$ cat config.mk
export PLATFORM = ihp-sg13g2
export DESIGN_NAME = im_loader_flat
export DESIGN_NICKNAME = d
export VERILOG_FILES = /design/src/rtl/im_loader_if.sv /design/src/rtl/im_loader.sv /design/src/flat_wrapper.sv
export SDC_FILE = /design/constraint.sdc
export NUM_CORES = 1
export LEC_CHECK = 0
export ABC_AREA = 1
export BUFFER_PORTS_ARGS = -buffer_cell sg13g2_buf_4
export CORE_ASPECT_RATIO = 0.7
export CORE_MARGIN = 17
export CORE_UTILIZATION = 54
export DETAILED_ROUTE_END_ITERATION = 10
export PLACE_DENSITY = 0.82
export SETUP_SLACK_MARGIN = 0.15
export SYNTH_ARGS = -nofsm -noshare
export SYNTH_HDL_FRONTEND = slang
export SYNTH_SLANG_ARGS = --single-unit
$ cat constraint.sdc
create_clock -name clk -period 1 [get_ports clk]
set_input_delay 0.15 -clock clk [delete_from_list [all_inputs] [get_ports clk]]
set_output_delay 0.15 -clock clk [all_outputs]
set_load 0.01 [all_outputs]
$ cat src/rtl/im_loader_if.sv
// Byte-stream and IM write-port bundle between a program source and im_loader.
// Latency: none, wires only.
// Backpressure: byte_valid/byte_ready handshake; the source holds a byte until it is accepted.
interface im_loader_if #(
  parameter int ADDR_W = 10
) ();
  logic              start;
  logic [ADDR_W-1:0] base_addr;
  logic [ADDR_W-2:0] word_count;
  logic              byte_valid;
  logic [7:0]        byte_data;
  logic              byte_ready;
  logic              im_we;
  logic [ADDR_W-1:0] im_waddr;
  logic [31:0]       im_wdata;
  logic              rst_pc_hold;
  logic              busy;
  logic              done;
  logic              err_ovf;
  logic [7:0]        chksum;

  // Source / control side.
  modport master (
    output start, base_addr, word_count, byte_valid, byte_data,
    input  byte_ready, im_we, im_waddr, im_wdata, rst_pc_hold, busy, done, err_ovf, chksum
  );

  // Loader side.
  modport slave (
    input  start, base_addr, word_count, byte_valid, byte_data,
    output byte_ready, im_we, im_waddr, im_wdata, rst_pc_hold, busy, done, err_ovf, chksum
  );
endinterface

$ cat src/rtl/im_loader.sv
// Assembles a big-endian byte stream into 32-bit words and writes them to IM, holding the PC in reset.
// Latency: one word per 5 cycles streaming (4 accepts + 1 write); done one cycle after the last write.
// Backpressure: byte_ready only in COLLECT; bytes offered in other states stay with the source.
// Optional: IM_LOADER_CHKSUM_EN builds the 8-bit running checksum, otherwise chksum is tied to 0.
module im_loader #(
  parameter int IM_BYTES = 1024,
  parameter int ADDR_W   = 10
) (
  input  logic      clk,
  input  logic      rst_ldr_n,
  im_loader_if.slave bus
);
  localparam int RW = ADDR_W - 1;

  localparam logic [1:0] S_IDLE    = 2'd0;
  localparam logic [1:0] S_COLLECT = 2'd1;
  localparam logic [1:0] S_WRITE   = 2'd2;
  localparam logic [1:0] S_DONE    = 2'd3;

  logic [1:0]        r_state;
  logic [1:0]        w_next;
  logic [ADDR_W-1:0] r_addr;
  logic [ADDR_W-1:0] r_waddr;
  logic [RW-1:0]     r_remaining;
  logic [1:0]        r_byte_cnt;
  logic [23:0]       r_asm;
  logic [31:0]       r_wdata;
  logic              r_err_ovf;
  logic              w_accept;
  logic              w_last_byte;
  logic              w_wrap;

  assign w_accept    = (r_state == S_COLLECT) && bus.byte_valid;
  assign w_last_byte = w_accept && (r_byte_cnt == 2'd3);
  assign w_wrap      = (r_addr == ADDR_W'(IM_BYTES - 4));

  assign bus.byte_ready  = (r_state == S_COLLECT);
  assign bus.im_we       = (r_state == S_WRITE);
  assign bus.busy        = (r_state != S_IDLE);
  assign bus.rst_pc_hold = (r_state != S_IDLE);
  assign bus.done        = (r_state == S_DONE);
  assign bus.im_waddr    = r_waddr;
  assign bus.im_wdata    = r_wdata;
  assign bus.err_ovf     = r_err_ovf;

  // Next-state selection for the IDLE/COLLECT/WRITE/DONE sequence.
  always_comb begin
    w_next = r_state;
    case (r_state)
      S_IDLE:    if (bus.start) w_next = (bus.word_count == '0) ? S_DONE : S_COLLECT;
      S_COLLECT: if (w_last_byte) w_next = S_WRITE;
      S_WRITE:   w_next = (r_remaining == RW'(1)) ? S_DONE : S_COLLECT;
      default:   w_next = S_IDLE;
    endcase
  end

  // State register.
  always_ff @(posedge clk or negedge rst_ldr_n) begin
    if (!rst_ldr_n) r_state <= S_IDLE;
    else            r_state <= w_next;
  end

  // Address/count bookkeeping, byte assembly and the sticky wrap flag.
  always_ff @(posedge clk or negedge rst_ldr_n) begin
    if (!rst_ldr_n) begin
      r_addr      <= '0;
      r_waddr     <= '0;
      r_remaining <= '0;
      r_byte_cnt  <= '0;
      r_asm       <= '0;
      r_wdata     <= '0;
      r_err_ovf   <= 1'b0;
    end else begin
      if (r_state == S_IDLE && bus.start) begin
        r_addr      <= bus.base_addr & ~ADDR_W'(3);
        r_remaining <= bus.word_count;
        r_byte_cnt  <= '0;
        r_err_ovf   <= 1'b0;
      end
      if (w_accept) begin
        r_byte_cnt <= r_byte_cnt + 2'd1;
        // First byte ends up in the MSB after three shifts.
        r_asm      <= {r_asm[15:0], bus.byte_data};
      end
      // Output word/address only change when a complete word is ready.
      if (w_last_byte) begin
        r_wdata <= {r_asm, bus.byte_data};
        r_waddr <= r_addr;
      end
      if (r_state == S_WRITE) begin
        r_addr      <= r_addr + ADDR_W'(4);
        r_remaining <= r_remaining - RW'(1);
        if (w_wrap) r_err_ovf <= 1'b1;
      end
    end
  end

`ifdef IM_LOADER_CHKSUM_EN
  logic [7:0] r_chksum;

  // Wrapping sum of accepted bytes, cleared on each new load.
  always_ff @(posedge clk or negedge rst_ldr_n) begin
    if (!rst_ldr_n) begin
      r_chksum <= 8'h00;
    end else if (r_state == S_IDLE && bus.start) begin
      r_chksum <= 8'h00;
    end else if (w_accept) begin
      r_chksum <= r_chksum + bus.byte_data;
    end
  end

  assign bus.chksum = r_chksum;
`else
  assign bus.chksum = 8'h00;
`endif

endmodule

$ cat src/flat_wrapper.sv
// flat-port wrapper written by rule: the top's interface ports become plain ports
module im_loader_flat 
#(
  parameter int IM_BYTES = 1024,
  parameter int ADDR_W   = 10
)
  (clk, rst_ldr_n, bus_start, bus_base_addr, bus_word_count, bus_byte_valid, bus_byte_data, bus_byte_ready, bus_im_we, bus_im_waddr, bus_im_wdata, bus_rst_pc_hold, bus_busy, bus_done, bus_err_ovf, bus_chksum);
  im_loader_if #(.ADDR_W(ADDR_W)) bus_i ();
  input  logic clk;
  input  logic rst_ldr_n;
  input wire logic [$bits(bus_i.start)-1:0] bus_start;
  input wire logic [$bits(bus_i.base_addr)-1:0] bus_base_addr;
  input wire logic [$bits(bus_i.word_count)-1:0] bus_word_count;
  input wire logic [$bits(bus_i.byte_valid)-1:0] bus_byte_valid;
  input wire logic [$bits(bus_i.byte_data)-1:0] bus_byte_data;
  output wire logic [$bits(bus_i.byte_ready)-1:0] bus_byte_ready;
  output wire logic [$bits(bus_i.im_we)-1:0] bus_im_we;
  output wire logic [$bits(bus_i.im_waddr)-1:0] bus_im_waddr;
  output wire logic [$bits(bus_i.im_wdata)-1:0] bus_im_wdata;
  output wire logic [$bits(bus_i.rst_pc_hold)-1:0] bus_rst_pc_hold;
  output wire logic [$bits(bus_i.busy)-1:0] bus_busy;
  output wire logic [$bits(bus_i.done)-1:0] bus_done;
  output wire logic [$bits(bus_i.err_ovf)-1:0] bus_err_ovf;
  output wire logic [$bits(bus_i.chksum)-1:0] bus_chksum;
  assign bus_i.start = bus_start;
  assign bus_i.base_addr = bus_base_addr;
  assign bus_i.word_count = bus_word_count;
  assign bus_i.byte_valid = bus_byte_valid;
  assign bus_i.byte_data = bus_byte_data;
  assign bus_byte_ready = bus_i.byte_ready;
  assign bus_im_we = bus_i.im_we;
  assign bus_im_waddr = bus_i.im_waddr;
  assign bus_im_wdata = bus_i.im_wdata;
  assign bus_rst_pc_hold = bus_i.rst_pc_hold;
  assign bus_busy = bus_i.busy;
  assign bus_done = bus_i.done;
  assign bus_err_ovf = bus_i.err_ovf;
  assign bus_chksum = bus_i.chksum;
  im_loader #(.IM_BYTES(IM_BYTES), .ADDR_W(ADDR_W)) u_core (.clk(clk), .rst_ldr_n(rst_ldr_n), .bus(bus_i));
endmodule
==> results of run 1 <==
-- what timing repair did --
action	CTS	global route
hold endpoints to repair	9	0
pin swaps	6	14
gates resized for setup	55	50
hold buffers	9	0
endpoints found under the setup margin	87	92
setup buffers	20	4
-- layout by cell type, fill, tap and decap left out --
| cell | instances |
|---|---|
| a21oi_1 | 14 |
| nand2b_2 | 2 |
| a21oi_2 | 6 |
| and2_2 | 1 |
| inv_8 | 1 |
| buf_16 | 5 |
| nand2_2 | 8 |
| nor2b_1 | 2 |
| buf_8 | 39 |
| nand3_1 | 8 |
| nor3_2 | 2 |
| mux2_1 | 16 |
| a22oi_1 | 7 |
| nor2b_2 | 2 |
| nand2_1 | 65 |
| inv_1 | 49 |
| tielo | 10 |
| nor2_1 | 18 |
| buf_2 | 15 |
| o21ai_1 | 59 |
| nor3_1 | 3 |
| nor4_1 | 1 |
| dlygate4sd3_1 | 9 |
| nand2b_1 | 2 |
| nor2_2 | 11 |
| buf_1 | 34 |
| nand3b_1 | 1 |
| nand4_1 | 2 |
| inv_2 | 2 |
| a21o_1 | 1 |
| buf_4 | 77 |
| dfrbpq_2 | 3 |
| inv_4 | 3 |
| a221oi_1 | 1 |
| dfrbpq_1 | 83 |
-- sequential cells by signal (all words and copies together), names as in the netlist --
| name | count |
|---|---|
| u_core.r_state | 2 |
| u_core.r_asm | 24 |
| u_core.r_byte_cnt | 2 |
| u_core.bus.im_wdata | 32 |
| u_core.r_remaining | 9 |
| u_core.bus.im_waddr | 8 |
| u_core.bus.err_ovf | 1 |
| u_core.r_addr | 8 |
-- per-layer routing --
metal,vias to the layer above,global-route usage (%)
Metal1,1666,-
Metal2,1468,24.1
Metal3,90,13.2
Metal4,0,0.196
Metal5,-,0
-- power by group --
| part | switching (mW) | internal, mW | total, mW |
|---|---|---|---|
| clock | 0.895 | 1.24 | 2.13 |
| sequential | 0.644 | 6.89 | 7.54 |
| combinational | 2.03 | 2.37 | 4.40 |
| total | 3.57 | 10.5 | 14.1 |
-- per-stage QoR --
| stage | setup slack [ns] | utilization (%) | std cells | hold WS (ns) | TNS, ns |
|---|---|---|---|---|---|
| after CTS | -0.0303 | 76.5 | 558 | 0.0130 | -0.122 |
| after global routing | -0.101 | 79.1 | 562 | -0.00383 | -3.51 |
| after detailed placement | 0.0161 | 67.4 | 502 | 0.276 | 0 |
| after floorplan | 0.144 | - | 401 | 0.247 | 0 |
| final | -0.0266 | 79.1 | 562 | 0.0231 | -0.321 |
| after global placement | 0.0115 | 67.4 | 502 | 0.272 | 0 |
-- worst reg2reg max path: cells and delay by family (launching register included) --
family | cells | stage delay [ns]
compound gates | 2 | 0.12
buf+inv | 3 | 0.29
flops | 1 | 0.19
simple gates | 3 | 0.29
-- how the worst max path moves through the flow --
stage                     cells after the start                     end               from  slack [ns]
after detailed placement                      7        u_core.r_addr[9]   u_core.r_addr[3]        0.02
after floorplan                               8  u_core.bus.im_waddr[2]  u_core.r_state[1]        0.14
final                                         8        u_core.r_addr[5]  u_core.r_state[0]       -0.03
after global routing                          8        u_core.r_addr[5]  u_core.r_state[0]       -0.10
after CTS                                     4               bus_im_we  u_core.r_state[0]       -0.03
after global placement                        7       u_core.r_state[1]  u_core.r_state[0]        0.01
-- logic make-up (layout without fill, tap and decap cells) --
logic type             count (synthesis)  in the layout  share of synthesized area [%]
buffers and inverters                 73            234                           7.74
DFF                                   86             86                           61.3
muxes                                 16             16                           4.23
and+or+nand+nor                      128            128                           14.6
other                                  1             10                          0.106
AOI/OAI and AO/OA                     88             88                           11.9
-- area by class of cell --
type | instances | area (µm²)
clock buffer | 17 | 392
clock inverter | 10 | 54.4
fill | 442 | 2540
inverter | 45 | 278
multi-input combinational | 232 | 2230
sequential | 86 | 4220
tie | 10 | 72.6
timing repair buffer | 162 | 2400
==> results.sh, run 1 <==
export IMPL_fmax_mhz=974
export IMPL_regToRegSetupSlack_ns=-0.03
export IMPL_power_leakage_nw=258
export IMPL_n_antenna_cell=0
export IMPL_firstDrtPassIters=4
export IMPL_clock_skew_final_ns=0.00481
export IMPL_ys_warn_count=1
export IMPL_required_ns=1.21
export IMPL_ys_top_cells_by_area="dfrbpq_1 61%, o21ai_1 7.8%, nand2_1 7.4%"
export IMPL_synth_cell_types=27
export IMPL_grt_pass1_wl_mm=21.9
export IMPL_ys_flop_type="dfrbpq_1"
export IMPL_chipHeight_um=128
export IMPL_total_power_mw=14.1
export IMPL_grt_pass1_vias=3348
export IMPL_p_per_area_nw_per_um2=1460
export IMPL_critical_path_slowest_cell="dfrbpq_2"
export IMPL_peakVddDrop_v=0.0131
export IMPL_slew_headroom_pct=91.1
export IMPL_place_area_um2=8220
export IMPL_syn_to_final_growth_pct=40.5
export IMPL_r2r_start="u_core.r_state[0]"
export IMPL_slowest_delay_ns=0.19
export IMPL_die_area_um2=21700
export IMPL_whs_path_depth=3
export IMPL_synth_seq_cells=86
export IMPL_rr_worst_depth=8
export IMPL_cts_root_buffer="buf_4"
export IMPL_crit_type="reg -> reg"
export IMPL_synth_largest_area_cell="dfrbpq_1"
export IMPL_postLayoutCellArea_um2=9650
export IMPL_dr_max_layer_used="Metal4"
export IMPL_wl_per_cell_um=25.5
export IMPL_crit_chain="nand2b_2 > buf_2 > buf_8 > nand2_2 > buf_2 > o21ai_1 > nand2_1 > o21ai_1"
export IMPL_worst_setup_path_end_kind="flip-flop"
export IMPL_cts_tree="done"
export IMPL_critPathBufInv=3
export IMPL_clk_pin_slew_worst_paths_ns=0.04
export IMPL_setup_viol=25
export IMPL_wl_metal2_mm=7.89
export IMPL_crit_path_start_kind="flip-flop"
export IMPL_min_path_type="in -> reg"
export IMPL_viasPerCell=5.74
export IMPL_die_w_um=169
export IMPL_synth_cells=392
export IMPL_synth_area_um2=6870
export IMPL_clk_latency_ns=0.33
export IMPL_worstHoldStart="bus_word_count[2]"
export IMPL_violations="max-fanout violations, negative setup slack"
export IMPL_hold_viol=0
export IMPL_hold_end="u_core.r_remaining[2]"
export IMPL_cts_num_sinks=86
export IMPL_num_tap_cells=0
export IMPL_antenna_found_initial=0
export IMPL_cts_max_path_buffers=2
export IMPL_cts_buffers=17
export IMPL_io_buffers=74
export IMPL_place_congestion=0.520
export IMPL_ant_nets=0
export IMPL_drc=0
export IMPL_tightest_slew_ns=0.224
export IMPL_synth_top_area_share_pct=61.3
export IMPL_crit_fanout=5
export IMPL_fin_ws_ns=-0.0266
export IMPL_period_share_pct=103
export IMPL_fin_nets=585
export IMPL_grt_max_degree=17
export IMPL_drv_fanout=1
export IMPL_rsz0062_at_grt="true"
export IMPL_initial_utilization_pct=56.3
export IMPL_critical_path_top_delay_family="simple AND/OR/NAND/NOR gates"
export IMPL_outcome="complete, but fails checks"
export IMPL_r2r_end="u_core.r_addr[5]"
export IMPL_yosysMostFrequentCell="dfrbpq_1"
export IMPL_grt_use_total_pct=9.00
export IMPL_synth_seq_area_share_pct=61.3
export IMPL_htreeDepth=4
export IMPL_finalMaxSlewViolations=0
export IMPL_drt_iter0_markers=243
export IMPL_max_cap_violations=0
export IMPL_synthTopCellsByCount="86 x dfrbpq_1, 70 x nand2_1, 59 x o21ai_1"
export IMPL_io_pins=87
export IMPL_arrival_ns=1.23
export IMPL_core_um2=12200
export IMPL_rows=24
export IMPL_syn_area_per_cell_um2=17.5
export IMPL_dp_hpwl_mm=9.69
export IMPL_layout_drive_gt1_share_pct=31.5
export IMPL_route_metal3_wl_mm=5.91
export IMPL_metal4WireLength_um=525
export IMPL_vias=3224
export IMPL_finalCriticalPeriod_ns=1.03
export IMPL_drt_total_wl_mm=14.3
export IMPL_gr_total_overflow=0
(Power assumes the default switching activity.)
==> run 2, diff against run 1 <==
--- a/config.mk
+++ b/config.mk
@@ -13,6 +13,7 @@
 export DETAILED_ROUTE_END_ITERATION = 10
 export PLACE_DENSITY = 0.82
 export SETUP_SLACK_MARGIN = 0.15
+export SKIP_CTS_REPAIR_TIMING = 1
 export SYNTH_ARGS = -nofsm -noshare
 export SYNTH_HDL_FRONTEND = slang
 export SYNTH_SLANG_ARGS = --single-unit
==> results.sh, run 2 (same netlist as run 1, synthesis figures left out) <==
export IMPL_setup_viol=36
export IMPL_holdWs_ns=0.00361
export IMPL_grt_max_degree=17
export IMPL_grt_pass1_vias=3181
export IMPL_cts_max_path_buffers=2
export IMPL_cts_num_sinks=86
export IMPL_vias=3389
export IMPL_drc=0
export IMPL_hold_viol=0
export IMPL_syn_to_final_growth_pct=50.6
export IMPL_grt_pass1_wl_mm=19.9
export IMPL_htreeDepth=4
export IMPL_core_um2=12200
export IMPL_gr_total_overflow=0
export IMPL_utilization_pct=84.8
export IMPL_violations="max-fanout violations, negative setup slack"
export IMPL_dp_hpwl_mm=9.69
export IMPL_dp_worst_setup_slack_ns=0.0161
export IMPL_initial_utilization_pct=56.3
export IMPL_worstSetupStartpoint="u_core.r_state[0]"
export IMPL_grt_use_total_pct=8.03
export IMPL_max_cap_violations=0
export IMPL_rows=24
export IMPL_num_tap_cells=0
export IMPL_period_share_pct=104
export IMPL_finalCriticalPeriod_ns=1.04
export IMPL_layout_commonest_cell="dfrbpq_1"
export IMPL_required_ns=0.85
export IMPL_clock_skew_final_ns=0.00332
export IMPL_min_path_type="in -> reg"
export IMPL_power_leakage_nw=243
export IMPL_rsz0062_at_grt="true"
export IMPL_cts_buffers=17
export IMPL_worst_setup_path_end_kind="output pin"
export IMPL_cts_tree="done"
export IMPL_tns_ns=-0.444
export IMPL_die_area_um2=21700
export IMPL_drt_total_wl_mm=15.6
export IMPL_firstDrtPassIters=4
export IMPL_slew_headroom_pct=91.1
export IMPL_p_per_area_nw_per_um2=1430
export IMPL_n_antenna_cell=0
export IMPL_fin_ws_ns=-0.0446
export IMPL_largest_reg_flops=32
export IMPL_r2r_start="u_core.r_state[1]"
export IMPL_drv_fanout=1
export IMPL_place_congestion=0.520
export IMPL_drt_iter0_markers=304
export IMPL_peakVddDrop_v=0.0290
export IMPL_wl_per_cell_um=27.3
export IMPL_clk_latency_ns=0.33
export IMPL_io_buffers=74
export IMPL_crit_type="reg -> out"
export IMPL_total_power_mw=14.8
export IMPL_io_pins=87
export IMPL_crit_path_start_kind="flip-flop"
export IMPL_antenna_found_initial=0
export IMPL_clk_pin_slew_worst_paths_ns=0.03
export IMPL_finalMaxSlewViolations=0
export IMPL_chipHeight_um=128
export IMPL_fmax_mhz=957
export IMPL_worstHoldStart="bus_word_count[1]"
export IMPL_crit_fanout=4
export IMPL_fin_nets=595
export IMPL_outcome="complete, but fails checks"
export IMPL_tightest_slew_ns=0.222
export IMPL_arrival_ns=0.89
export IMPL_ant_nets=0
export IMPL_viasPerCell=5.92
export IMPL_cts_root_buffer="buf_4"
export IMPL_mostFrequentLayoutCells="78 x dfrbpq_1, 73 x buf_4, 59 x o21ai_1"
export IMPL_layout_drive_gt1_share_pct=36.5
export IMPL_die_w_um=169
[run 2: area by class of cell]
cell class	count	area, µm²
Inverter	45	285
Timing Repair Buffer	172	2990
Tie cell	10	72.6
Sequential cell	86	4230
Clock inverter	10	54.4
Clock buffer	17	392
Multi-Input combinational cell	232	2320
Fill cell	350	1850
[run 2: per-layer routing]
layer / track usage, % / vias up / wire, µm
Metal1: - / 1692 / -
Metal2: 20.3 / 1579 / 8500
Metal3: 12.7 / 118 / 6300
Metal4: 0.131 / 0 / 814
Metal5: 0 / - / 0
[run 2: worst paths after layout]
check	end	slack [ns]	cells after the start
setup / recovery	bus_im_we	-0.04	4
hold reg to reg	u_core.r_asm[15]	0.29	2
hold / removal	u_core.r_remaining[1]	0.004	3
min in group asynchronous	u_core.r_asm[5]	0.05	1
max in group asynchronous	u_core.bus.im_wdata[16]	0.61	3
setup reg to reg	u_core.r_asm[14]	-0.04	9
[run 2: power by group]
part / switching (mW) / internal [mW]
sequential: 0.724 / 6.91
clock: 0.891 / 1.24
combinational: 2.21 / 2.80
[run 2: worst max-delay path, cell delays in order, from the launching register on]
cell and delay (ns):
dfrbpq_2 0.20, nand2b_2 0.17, inv_4 0.05, buf_8 0.08
buf_8 0.06
[run 2: through the flow]
step / cells / area, µm²
6_report: 572 / 10300
5_1_grt: 572 / 10300
4_1_cts: 529 / 8670
3_5_place_dp: 502 / 8220
3_3_place_gp: 502 / 8220
2_1_floorplan: 401 / 6950
